## src/rtl/tlb_req_issuer_if.sv

```systemverilog
// Handshake bundle for tlb_req_issuer: MEM request, shared-TLB lookup and translation response.
// slave is the issuer's view, master the surrounding pipeline/TLB view.
interface tlb_req_issuer_if #(
  parameter int VPN2_W = 19,
  parameter int PFN_W  = 20
);
  logic              flush;
  logic              req_valid;
  logic [31:0]       req_vaddr;
  logic              req_write;
  logic              pending_exc;
  logic              req_ready;

  logic              tlb_req;
  logic [VPN2_W-1:0] tlb_vpn2;
  logic              tlb_odd;
  logic              tlb_ack;
  logic              tlb_hit;
  logic              tlb_v;
  logic              tlb_d;
  logic [PFN_W-1:0]  tlb_pfn;
  logic [2:0]        tlb_c;

  logic              resp_valid;
  logic              resp_ready;
  logic [31:0]       paddr;
  logic              paddr_cached;
  logic [1:0]        tlb_exc;

  modport slave (
    input  flush, req_valid, req_vaddr, req_write, pending_exc,
    input  tlb_ack, tlb_hit, tlb_v, tlb_d, tlb_pfn, tlb_c, resp_ready,
    output req_ready, tlb_req, tlb_vpn2, tlb_odd,
    output resp_valid, paddr, paddr_cached, tlb_exc
  );

  modport master (
    output flush, req_valid, req_vaddr, req_write, pending_exc,
    output tlb_ack, tlb_hit, tlb_v, tlb_d, tlb_pfn, tlb_c, resp_ready,
    input  req_ready, tlb_req, tlb_vpn2, tlb_odd,
    input  resp_valid, paddr, paddr_cached, tlb_exc
  );
endinterface

```

## src/rtl/tlb_req_issuer.sv

```systemverilog
// Data-side TLB request stage (MEM): kseg0/1 bypass, shared-TLB handshake, registered result.
// Define TLB_REQ_UTLB_EN to add a one-entry micro-TLB that skips the lookup on a repeat page.
module tlb_req_issuer #(
  parameter int         VPN2_W   = 19,
  parameter int         PFN_W    = 20,
  parameter logic [2:0] CACHED_C = 3'd3
) (
  input  logic            clk,
  input  logic            rst,
  tlb_req_issuer_if.slave bus
);
  typedef enum logic [1:0] {IDLE, LOOKUP, DONE, DRAIN} state_t;
  typedef enum logic [1:0] {NO_EXC = 2'b00, REFILL = 2'b01, INVALID = 2'b10, MODIFIED = 2'b11} tlb_exc_t;
  typedef struct packed {
    logic [31:0] paddr;
    logic        cached;
    tlb_exc_t    exc;
  } resp_t;

  state_t            state;
  logic [VPN2_W-1:0] vpn2_q;
  logic              odd_q;
  logic [11:0]       off_q;
  logic              write_q;
  logic              tlb_req_q;
  logic              resp_valid_q;
  resp_t             resp_q;

  logic [VPN2_W-1:0] req_vpn2;
  logic              accept;
  logic              unmapped;
  resp_t             kseg_resp;
  resp_t             lookup_resp;
  resp_t             utlb_resp;
  logic              utlb_hit;

  function automatic tlb_exc_t exc_of(input logic hit, input logic v, input logic d, input logic wr);
    if (!hit)          return REFILL;
    else if (!v)       return INVALID;
    else if (wr && !d) return MODIFIED;
    else               return NO_EXC;
  endfunction

  assign req_vpn2 = bus.req_vaddr[31:32-VPN2_W];
  assign unmapped = (bus.req_vaddr[31:30] == 2'b10);
  // A pending exception must leave the access untouched so it reaches WB with the faulting instruction.
  assign accept   = (state == IDLE) && bus.req_valid && !bus.pending_exc && !bus.flush;

  always_comb begin
    kseg_resp        = '0;
    kseg_resp.paddr  = {3'b000, bus.req_vaddr[28:0]};
    kseg_resp.cached = !bus.req_vaddr[29];
    kseg_resp.exc    = NO_EXC;
  end

  always_comb begin
    lookup_resp        = '0;
    lookup_resp.paddr  = 32'({bus.tlb_pfn, off_q});
    lookup_resp.cached = (bus.tlb_c == CACHED_C);
    lookup_resp.exc    = exc_of(bus.tlb_hit, bus.tlb_v, bus.tlb_d, write_q);
  end

`ifdef TLB_REQ_UTLB_EN
  logic              utlb_vld;
  logic [VPN2_W-1:0] utlb_vpn2;
  logic              utlb_odd;
  logic [PFN_W-1:0]  utlb_pfn;
  logic              utlb_d;
  logic [2:0]        utlb_c;

  assign utlb_hit = utlb_vld && (utlb_vpn2 == req_vpn2) && (utlb_odd == bus.req_vaddr[12]);

  // Only hit&&v results are cached, so the dirty bit is the only exception source left on a utlb hit.
  always_comb begin
    utlb_resp        = '0;
    utlb_resp.paddr  = 32'({utlb_pfn, bus.req_vaddr[11:0]});
    utlb_resp.cached = (utlb_c == CACHED_C);
    utlb_resp.exc    = exc_of(1'b1, 1'b1, utlb_d, bus.req_write);
  end

  // CP0 TLB writes always flush, so flush is the only coherence event needed.
  always_ff @(posedge clk) begin
    if (rst || bus.flush) begin
      utlb_vld <= 1'b0;
    end else if (state == LOOKUP && bus.tlb_ack && bus.tlb_hit && bus.tlb_v) begin
      utlb_vld  <= 1'b1;
      utlb_vpn2 <= vpn2_q;
      utlb_odd  <= odd_q;
      utlb_pfn  <= bus.tlb_pfn;
      utlb_d    <= bus.tlb_d;
      utlb_c    <= bus.tlb_c;
    end
  end
`else
  assign utlb_hit  = 1'b0;
  assign utlb_resp = '0;
`endif

  always_ff @(posedge clk) begin
    if (rst) begin
      state        <= IDLE;
      vpn2_q       <= '0;
      odd_q        <= 1'b0;
      off_q        <= '0;
      write_q      <= 1'b0;
      tlb_req_q    <= 1'b0;
      resp_valid_q <= 1'b0;
      resp_q       <= '0;
    end else begin
      case (state)
        IDLE: begin
          if (accept) begin
            vpn2_q  <= req_vpn2;
            odd_q   <= bus.req_vaddr[12];
            off_q   <= bus.req_vaddr[11:0];
            write_q <= bus.req_write;
            if (unmapped) begin
              state        <= DONE;
              resp_valid_q <= 1'b1;
              resp_q       <= kseg_resp;
            end else if (utlb_hit) begin
              state        <= DONE;
              resp_valid_q <= 1'b1;
              resp_q       <= utlb_resp;
            end else begin
              state     <= LOOKUP;
              tlb_req_q <= 1'b1;
            end
          end
        end
        LOOKUP: begin
          if (bus.tlb_ack) begin
            tlb_req_q <= 1'b0;
            if (bus.flush) begin
              state <= IDLE;
            end else begin
              state        <= DONE;
              resp_valid_q <= 1'b1;
              resp_q       <= lookup_resp;
            end
          end else if (bus.flush) begin
            // The shared TLB cannot abort, so keep requesting until it acks and drop the answer.
            state <= DRAIN;
          end
        end
        DRAIN: begin
          if (bus.tlb_ack) begin
            state     <= IDLE;
            tlb_req_q <= 1'b0;
          end
        end
        DONE: begin
          if (bus.flush || bus.resp_ready) begin
            state        <= IDLE;
            resp_valid_q <= 1'b0;
          end
        end
        default: state <= IDLE;
      endcase
    end
  end

  assign bus.req_ready    = (state == IDLE);
  assign bus.tlb_req      = tlb_req_q;
  assign bus.tlb_vpn2     = vpn2_q;
  assign bus.tlb_odd      = odd_q;
  assign bus.resp_valid   = resp_valid_q;
  assign bus.paddr        = resp_q.paddr;
  assign bus.paddr_cached = resp_q.cached;
  assign bus.tlb_exc      = resp_q.exc;
endmodule
```

## src/flat_wrapper.sv

```systemverilog
// flat-port wrapper written by rule: the top's interface ports become plain ports
module tlb_req_issuer_flat 
#(
  parameter int         VPN2_W   = 19,
  parameter int         PFN_W    = 20,
  parameter logic [2:0] CACHED_C = 3'd3
)
  (clk, rst, bus_flush, bus_req_valid, bus_req_vaddr, bus_req_write, bus_pending_exc, bus_tlb_ack, bus_tlb_hit, bus_tlb_v, bus_tlb_d, bus_tlb_pfn, bus_tlb_c, bus_resp_ready, bus_req_ready, bus_tlb_req, bus_tlb_vpn2, bus_tlb_odd, bus_resp_valid, bus_paddr, bus_paddr_cached, bus_tlb_exc);
  tlb_req_issuer_if #(.VPN2_W(VPN2_W), .PFN_W(PFN_W)) bus_i ();
  input  logic clk;
  input  logic rst;
  input wire logic [$bits(bus_i.flush)-1:0] bus_flush;
  input wire logic [$bits(bus_i.req_valid)-1:0] bus_req_valid;
  input wire logic [$bits(bus_i.req_vaddr)-1:0] bus_req_vaddr;
  input wire logic [$bits(bus_i.req_write)-1:0] bus_req_write;
  input wire logic [$bits(bus_i.pending_exc)-1:0] bus_pending_exc;
  input wire logic [$bits(bus_i.tlb_ack)-1:0] bus_tlb_ack;
  input wire logic [$bits(bus_i.tlb_hit)-1:0] bus_tlb_hit;
  input wire logic [$bits(bus_i.tlb_v)-1:0] bus_tlb_v;
  input wire logic [$bits(bus_i.tlb_d)-1:0] bus_tlb_d;
  input wire logic [$bits(bus_i.tlb_pfn)-1:0] bus_tlb_pfn;
  input wire logic [$bits(bus_i.tlb_c)-1:0] bus_tlb_c;
  input wire logic [$bits(bus_i.resp_ready)-1:0] bus_resp_ready;
  output wire logic [$bits(bus_i.req_ready)-1:0] bus_req_ready;
  output wire logic [$bits(bus_i.tlb_req)-1:0] bus_tlb_req;
  output wire logic [$bits(bus_i.tlb_vpn2)-1:0] bus_tlb_vpn2;
  output wire logic [$bits(bus_i.tlb_odd)-1:0] bus_tlb_odd;
  output wire logic [$bits(bus_i.resp_valid)-1:0] bus_resp_valid;
  output wire logic [$bits(bus_i.paddr)-1:0] bus_paddr;
  output wire logic [$bits(bus_i.paddr_cached)-1:0] bus_paddr_cached;
  output wire logic [$bits(bus_i.tlb_exc)-1:0] bus_tlb_exc;
  assign bus_i.flush = bus_flush;
  assign bus_i.req_valid = bus_req_valid;
  assign bus_i.req_vaddr = bus_req_vaddr;
  assign bus_i.req_write = bus_req_write;
  assign bus_i.pending_exc = bus_pending_exc;
  assign bus_i.tlb_ack = bus_tlb_ack;
  assign bus_i.tlb_hit = bus_tlb_hit;
  assign bus_i.tlb_v = bus_tlb_v;
  assign bus_i.tlb_d = bus_tlb_d;
  assign bus_i.tlb_pfn = bus_tlb_pfn;
  assign bus_i.tlb_c = bus_tlb_c;
  assign bus_i.resp_ready = bus_resp_ready;
  assign bus_req_ready = bus_i.req_ready;
  assign bus_tlb_req = bus_i.tlb_req;
  assign bus_tlb_vpn2 = bus_i.tlb_vpn2;
  assign bus_tlb_odd = bus_i.tlb_odd;
  assign bus_resp_valid = bus_i.resp_valid;
  assign bus_paddr = bus_i.paddr;
  assign bus_paddr_cached = bus_i.paddr_cached;
  assign bus_tlb_exc = bus_i.tlb_exc;
  tlb_req_issuer #(.VPN2_W(VPN2_W), .PFN_W(PFN_W), .CACHED_C(CACHED_C)) u_core (.clk(clk), .rst(rst), .bus(bus_i));
endmodule
```

## config.mk

```make
export PLATFORM = asap7
export DESIGN_NAME = tlb_req_issuer_flat
export DESIGN_NICKNAME = d
export VERILOG_FILES = /design/src/rtl/tlb_req_issuer_if.sv /design/src/rtl/tlb_req_issuer.sv /design/src/flat_wrapper.sv
export SDC_FILE = /design/constraint.sdc
export NUM_CORES = 1
export LEC_CHECK = 0
export BUFFER_PORTS_ARGS = -buffer_cell BUFx3_ASAP7_75t_R
export CORE_ASPECT_RATIO = 1.25
export CORE_MARGIN = 2
export CORE_UTILIZATION = 48
export CORNER = WC
export DETAILED_ROUTE_END_ITERATION = 8
export HOLD_SLACK_MARGIN = 2.0
export PLACE_DENSITY = 0.83
export SLEW_MARGIN = 20
export SYNTH_ARGS = -nofsm -noshare
export SYNTH_HDL_FRONTEND = slang
export SYNTH_SLANG_ARGS = --single-unit
```

## constraint.sdc

```tcl
# times in ps, capacitances in fF
create_clock -name clk -period 460 [get_ports clk]
set_input_delay 69 -clock clk [delete_from_list [all_inputs] [get_ports clk]]
set_output_delay 69 -clock clk [all_outputs]
set_load 2 [all_outputs]
```

## After elaboration in Yosys (flattened, before gate mapping)

Index checks and enable logic that the tools add are counted.

- Eq/ne operators: 14
- Mux-type cells: 26
- Reductions and logical operators: 19

Operators with widths:

| cell | number |
|---|---|
| two-way mux 35 bit | 4 |
| one-hot mux 35 bit (2 select lines) | 1 |
| two-way mux 2 bit | 10 |
| two-way mux 1 bit | 8 |
| inequality test 2 x 1 -> 1 bit, second input constant | 4 |
| inequality test 2 bit, second input constant | 4 |
| one-hot mux 2 bit (4 select lines) | 1 |
| AND reduction 4 bit | 2 |
| equality test 2 bit, second input constant | 3 |
| AND reduction 6 bit | 1 |
| AND reduction 5 bit | 1 |
| logical AND 1 bit | 4 |
| zero test 1 bit | 4 |
| nonzero test 2 bit | 2 |
| equality test 3 x 2 -> 1 bit, second input constant | 1 |
| inequality test 3 bit, second input constant | 1 |
| one-hot mux 1 bit (3 select lines) | 1 |
| nonzero test 3 bit | 1 |
| equality test 2 x 1 -> 1 bit, second input constant | 1 |
| zero test 2 bit | 1 |
| one-hot mux 1 bit (2 select lines) | 1 |
| AND reduction 2 bit | 1 |
| OR reduction 2 bit | 1 |
| logical OR 1 bit | 1 |

- Register bits after elaboration: 72
- Output and inout port bits: 58

## Longest topological paths before layout

Gate-level depths: netlist of run 1.

- Depth after elaboration: 8
- Mapped depth: 10

## Worst setup path after synthesis of run 1

Ideal clock, no wire load.

- Path type: flip-flop to flip-flop
- Start: register u_core.state[0]
- End: register u_core.resp_q (netlist bit u_core.bus.paddr[18])
- Setup time: 7.9 ps
- Arrival time: 461.4 ps
- Path slack: -9.3 ps
- Cell stages (with the launch flop): 10
- Path buffers: 4
- Period minus slack after synthesis: 469.3 ps
- Path through: DFFHQNx1 > INVx1 > OR5x1 > BUFx3 > OA21x2 > BUFx6f > BUFx6f > OR3x1 > OA211x2 > BUFx6f

- Cells in the longest elaborated chain, start to end: 6

RTL lines:

| item | line | RTL |
|---|---|---|
| start, declared | tlb_req_issuer.sv:20 | `state_t state;` |
| start signal, assigned | tlb_req_issuer.sv:101 | `state <= IDLE;` |
| start signal, assigned | tlb_req_issuer.sv:118 | `state <= DONE;` |
| start signal, assigned | tlb_req_issuer.sv:122 | `state <= DONE;` |
| zero test 2 bit | tlb_req_issuer.sv:47, tlb_req_issuer.sv:110 |  |
| logical AND 1 bit (3 in series) | tlb_req_issuer.sv:47 | `assign accept = (state == IDLE) && bus.req_valid && !bus.pending_exc && !bus.flush;` |
| inequality test 2 x 1 -> 1 bit (no source line) | - |  |
| AND reduction 5 bit (no source line) | - |  |
| end signal, assigned | tlb_req_issuer.sv:120 | `resp_q <= kseg_resp;` |
| end signal, assigned | tlb_req_issuer.sv:124 | `resp_q <= utlb_resp;` |
| end signal, assigned | tlb_req_issuer.sv:139 | `resp_q <= lookup_resp;` |
| end, declared | tlb_req_issuer.sv:27 | `resp_t resp_q;` |

Several ways; a longest one is shown, not always the timed one.
A chain may end at the register's enable or synchronous reset.

## Final worst setup path of run 1

- Start: register u_core.state[0]
- End: register u_core.resp_q (netlist bit u_core.bus.paddr[28])

The elaborated chain is that of the path after synthesis.

==> impl_metrics.yaml, run 1 <==
run_status:
  outcome: "complete, no violations"
cells_and_area:
  final.fill_count: 591
  regArea_um2: 21.0
  multi_input_area_um2: 22.9
  synthToLayoutAreaGrowth_pct: 16.8
  n_antenna_cell: 0
  fin_cells: 597
  final_common_cell: "BUFx3"
  fin_nets: 572
  layout-drive-gt1-share_pct: 49.7
  final_cell_mix: "127 x BUFx3, 72 x DFFHQNx1, 64 x OA211x2"
sta:
  clock_skew_ps: 5.88
  max_slew.worst_pin.slew_ps: 203
  worst_slack_ps: 33.0
  fmax_mhz: 2340
  final-hold-violation-count: 0
  relSlewSlack_pct: 36.6
  setup_violations: 0
  fin_crit_sh_pct: 92.8
  tns_ps: 0
  drv_slew: 0
  min_period_ps: 427
  rsz0062_at_grt: "false"
  hold-worst-slack_ps: 19.4
detailed_routing:
  avgRoutedWirePerCell_um: 2.10
  drtPass1Iterations: 4
  routed-wl-m4_um: 132
  ant_nets: 0
  wirelength_um: 1250
  drtIter0Drc: 123
  wl_m2_um: 434
  via_per_inst: 6.61
  drcViolationCount: 0
  wl_m3_um: 560
  vias: 3945
floorplanning:
  core_um2: 109
  die_h_um: 15.9
  die_w_um: 13.5
  start_util_pct: 49.5
  fp-row-count: 43
  pin_count: 124
  dieArea_um2: 214
setup_path:
  cp-end-kind: "flop"
  slowest_delay_ps: 90
  crit_path_max_fanout: 42
  critical_path_class: "reg -> reg"
  rrSetupSlack_ps: 33
  cp.required_ps: 544
  startpoint_type: "flop"
  crit_chain: "INVx2 > BUFx2 > NAND2x1 > BUFx6f > AND2x2 > OR3x1 > OA211x2"
  cp.arrival_ps: 511
  crit_path_top_delay_cell: "DFFHQNx1"
grt:
  gr-total-overflow: 0
  track_usage_pct: 6.99
  grt_pass1_vias: 3774
  grt_pass1_wl_um: 1920
  grt_max_degree: 57
synth:
  synth_compound_area_share_pct: 21.6
  yosysSeqAreaShare_pct: 38.9
  synth_xor_area_share_pct: 0
  ys_types: 23
  syn-num-nets: 509
  synth_comb_area_leader: "compound AO/OA/AOI/OAI gates"
  synthAdderAreaFrac_pct: 0
  ys.warnings.count: 1
  syn_area_um2: 54.0
  syn_avg_cell_area_um2: 0.122
  synth_cells: 443
  ys_seq_elements: 72
  synth-simple-area-share_pct: 20.8
place:
  dp_cells: 579
  port_buffers: 123
  preCtsSetupSlack_ps: 40.0
  place_congestion: 0.567
  dp_hpwl_um: 937
clock_tree:
  cts_buffers: 9
  clock_sinks: 72
  htreeDepth: 3
  post_cts.repair.setup_buffers: 0
  path_clk_slew_ps: 34
  cts_resized: 0
  clockRootBuffer: "BUFx4"
  cts_buffer_depth: 2
  clk_latency_ps: 90
  cts_tree: "built"
  holdBufCountCts: 0
run:
  drv_cap: 0
min_path:
  hp-class: "in -> reg"
power:
  power_leakage_nw: 907
  powerDensity_nw_per_um2: 4890
  ir_worst_vdd_v: 0.00191
  power.total_mw: 0.308
flip-flops by register name, indices dropped and copies added (netlist names):
signal / cells
u_core.bus.tlb_odd: 1
u_core.state: 2
u_core.bus.resp_valid: 1
u_core.bus.paddr_cached: 1
u_core.bus.tlb_exc: 2
u_core.off_q: 12
u_core.bus.tlb_vpn2: 19
u_core.bus.paddr: 32
u_core.write_q: 1
u_core.bus.tlb_req: 1
cell type report:
cell class / count / share of cell area, %
multi-input cells: 222 / 36.3
flip-flops and latches: 72 / 33.3
repair buffers: 135 / 19.1
inverters: 66 / 4.65
well taps: 86 / 3.98
clock buffers: 15 / 2.64
clock inverters: 1 / 0.116
final timing paths:
kind,start,end,cells past startpoint
setup / recovery,u_core.state[0]$_SDFFE_PP0P_,u_core.bus.paddr[28]$_SDFFE_PP0P_,7
hold / removal,bus_tlb_ack,u_core.bus.tlb_req$_SDFFE_PP0P_,3
setup reg to reg,u_core.state[0]$_SDFFE_PP0P_,u_core.bus.paddr[28]$_SDFFE_PP0P_,7
hold reg to reg,u_core.bus.paddr[8]$_SDFFE_PP0P_,u_core.bus.paddr[8]$_SDFFE_PP0P_,1
synth_stat cells:
cell type | instances | area share [%]
AO32x1 | 1 | 0.22
OR2x2 | 3 | 0.49
AOI21x1 | 4 | 0.86
BUFx2 | 67 | 9.0
AND3x1 | 22 | 3.6
OA21x2 | 8 | 1.5
BUFx3 | 2 | 0.32
DFFHQNx1 | 72 | 39
BUFx12f | 1 | 0.49
BUFx6f | 13 | 3.5
AND4x1 | 2 | 0.38
AO21x1 | 3 | 0.49
OA211x2 | 64 | 14
INVx1 | 65 | 5.3
OR3x1 | 20 | 3.2
INVx2 | 1 | 0.11
OR4x1 | 2 | 0.38
NAND2x1 | 47 | 7.6
AOI211x1 | 13 | 4.2
NOR2x1 | 4 | 0.65
AND2x2 | 25 | 4.1
OAI21x1 | 2 | 0.43
OR5x1 | 2 | 0.43
power by group:
| part | internal [mW] | switching, mW | total [mW] |
|---|---|---|---|
| sequential | 0.154 | 0.00354 | 0.158 |
| combinational | 0.0287 | 0.0224 | 0.0519 |
| clock | 0.0492 | 0.0494 | 0.0987 |
critical path: cells and delay by family, from the launching register on:
family	cells	cell delay, ps
buf+inv	3	150
flops	1	90
simple gates	3	120
compound gates	1	53
cells by family (layout without fill, tap and decap cells):
| logic type | Yosys count | in the layout |
|---|---|---|
| compound gates | 95 | 95 |
| buf+inv | 149 | 217 |
| flops | 72 | 72 |
| simple gates | 127 | 127 |
per-layer routing:
layer	share of wire [%]	vias to the layer above	track usage [%]
M1	-	1539	-
M2	35	2057	13.9
M3	45	247	12.8
M4	11	102	3.41
M5	9.9	0	4.37
M6	0	0	0
M7	0	-	0
metrics by stage:
step	cell area [um^2]	util, %
after floorplan	54.0	-
after global routing	63.1	57.8
after global placement	60.9	55.8
after CTS	62.7	57.4
final	63.1	57.8
after detailed placement	60.9	55.8
Note: power is estimated with default switching activity, not from simulation.
==> run 2: changes to the inputs <==
--- a/config.mk
+++ b/config.mk
@@ -13,6 +13,7 @@
 export DETAILED_ROUTE_END_ITERATION = 8
 export HOLD_SLACK_MARGIN = 2.0
 export PLACE_DENSITY = 0.83
+export RECOVER_POWER = 25
 export SLEW_MARGIN = 20
 export SYNTH_ARGS = -nofsm -noshare
 export SYNTH_HDL_FRONTEND = slang
==> run 2 against run 1 <==
- sequential share of layout area rose by 0.25 points
- clock skew hardly changed
- final cell count is the same
- die area unchanged
- non-clock buffer count is the same
- worst setup slack improved by 0.094 ps
- first-iteration DRC count shrank 4.9%
- critical path type unchanged
- highest routed layer unchanged
- fmax hardly changed
==> impl_metrics.yaml, run 2 (same netlist as run 1, synthesis figures left out) <==
setup_path:
  setup.worst_path.start: "u_core.state[0]$_SDFFE_PP0P_"
  ff2ff_path_depth: 7
  critical_path_class: "reg -> reg"
  reg2reg_from: "u_core.state[0]$_SDFFE_PP0P_"
  startpoint_type: "flop"
  cp.required_ps: 543
  crit_path_max_fanout: 42
  cp.arrival_ps: 510
  cp-end-kind: "flop"
cells_and_area:
  final.fill_count: 591
  fin_nets: 572
  n_antenna_cell: 0
  final_area_um2: 62.6
  multi_input_area_um2: 22.9
  largest_register_ffs: 32
  final_cell_mix: "95 x BUFx3, 72 x DFFHQNx1, 64 x OA211x2"
  final_common_cell: "BUFx3"
  regArea_um2: 21.0
  layout-drive-gt1-share_pct: 49.7
  synthToLayoutAreaGrowth_pct: 16.0
detailed_routing:
  ant_nets: 0
  drtPass1Iterations: 3
  wl_m2_um: 434
  wirelength_um: 1250
  avgRoutedWirePerCell_um: 2.10
  wl_m3_um: 553
  drcViolationCount: 0
  vias: 3936
  drtIter0Drc: 117
  routed-wl-m4_um: 133
  via_per_inst: 6.59
place:
  dp_hpwl_um: 937
  port_buffers: 123
  placed_area_um2: 60.9
  place_congestion: 0.567
power:
  power_leakage_nw: 874
  ir_worst_vdd_v: 0.00191
  power.share.clock_pct: 32.1
  p_sw_mw: 0.0753
  powerDensity_nw_per_um2: 4910
  p_seq_share_pct: 51.3
  sw_frac_of_total_pct: 24.5
  combPwrFrac_pct: 16.6
  power.total_mw: 0.308
  power.internal_mw: 0.231
grt:
  track_usage_pct: 6.99
  grt_pass1_wl_um: 1920
  grt_max_degree: 57
  gr-total-overflow: 0
  grt_pass1_vias: 3774
sta:
  final-hold-violation-count: 0
  setup_violations: 0
  relSlewSlack_pct: 36.7
  tns_ps: 0
  clock_skew_ps: 5.85
  drv_slew: 0
  min_period_ps: 427
  fmax_mhz: 2340
  rsz0062_at_grt: "false"
  fin_crit_sh_pct: 92.8
  max_slew.worst_pin.slew_ps: 203
floorplanning:
  pin_count: 124
  fp-row-count: 43
  core_um2: 109
  start_util_pct: 49.5
  dieArea_um2: 214
  die_w_um: 13.5
  die_h_um: 15.9
clock_tree:
  holdBufCountCts: 0
  clock_sinks: 72
  post_cts.repair.setup_buffers: 0
  cts_resized: 0
  cts_tree: "built"
  cts_buffer_depth: 2
  clockRootBuffer: "BUFx4"
  path_clk_slew_ps: 34
  clk_latency_ps: 90
  htreeDepth: 3
  cts_buffers: 9
min_path:
  hp-class: "in -> reg"
  worstHoldPathCells: 3
  worstHoldStart: "bus_tlb_ack"
run:
  drv_cap: 0
run_status:
  outcome: "complete, no violations"
[run 2: changes by cell type in the layout (fill, tap and decap cells not counted)]
cell / change
BUFx2: +32
BUFx3: -32
[run 2: power groups by stage]
stage	Clock (mW)	Sequential, mW	Combinational [mW]
floorplan	0	0.163	0.0369
global placement	0	0.164	0.0506
CTS	0.0995	0.158	0.0515
detailed placement	0	0.164	0.0513
finish	0.0987	0.158	0.0510
global route	0.104	0.158	0.0538
[run 2: cell type report]
type | instances | share of cell area, %
clock buffers | 15 | 2.66
well taps | 86 | 4.01
repair buffers | 135 | 18.5
flip-flops and latches | 72 | 33.5
multi-input cells | 222 | 36.5
clock inverters | 1 | 0.116
inverters | 66 | 4.68
[run 2: through the flow]
step / utilization, % / setup WS, ps / hold slack (ps) / instances
2_1_floorplan: - / 0.830 / 82.5 / 443
3_3_place_gp: 55.8 / 43.2 / 86.0 / 579
3_5_place_dp: 55.8 / 40.0 / 84.8 / 579
4_1_cts: 57.4 / 31.1 / 17.8 / 595
5_1_grt: 57.4 / 16.8 / 15.0 / 597
6_report: 57.4 / 33.1 / 19.4 / 597
[run 2: final timing paths]
kind	end	slack, ps
worst max-delay path	u_core.bus.paddr[27]$_SDFFE_PP0P_	33
worst max register to register	u_core.bus.paddr[27]$_SDFFE_PP0P_	33
worst min-delay path	u_core.bus.tlb_req$_SDFFE_PP0P_	19
worst min register to register	u_core.bus.paddr[8]$_SDFFE_PP0P_	85
[run 2: per-layer routing]
metal | global-route usage (%) | up-vias | share of wire [%]
M3 | 12.8 | 249 | 44
M1 | - | 1539 | -
M7 | 0 | - | 0
M2 | 13.9 | 2044 | 35
M5 | 4.37 | 0 | 10
M6 | 0 | 0 | 0
M4 | 3.41 | 104 | 11
[run 2: worst max-delay path, cell delays in order, from the launching register on]
cell	delay [ps]
DFFHQNx1	90
INVx2	18
BUFx2	76
NAND2x1	30
BUFx6f	56
AND2x2	47
OR3x1	44
OA211x2	53
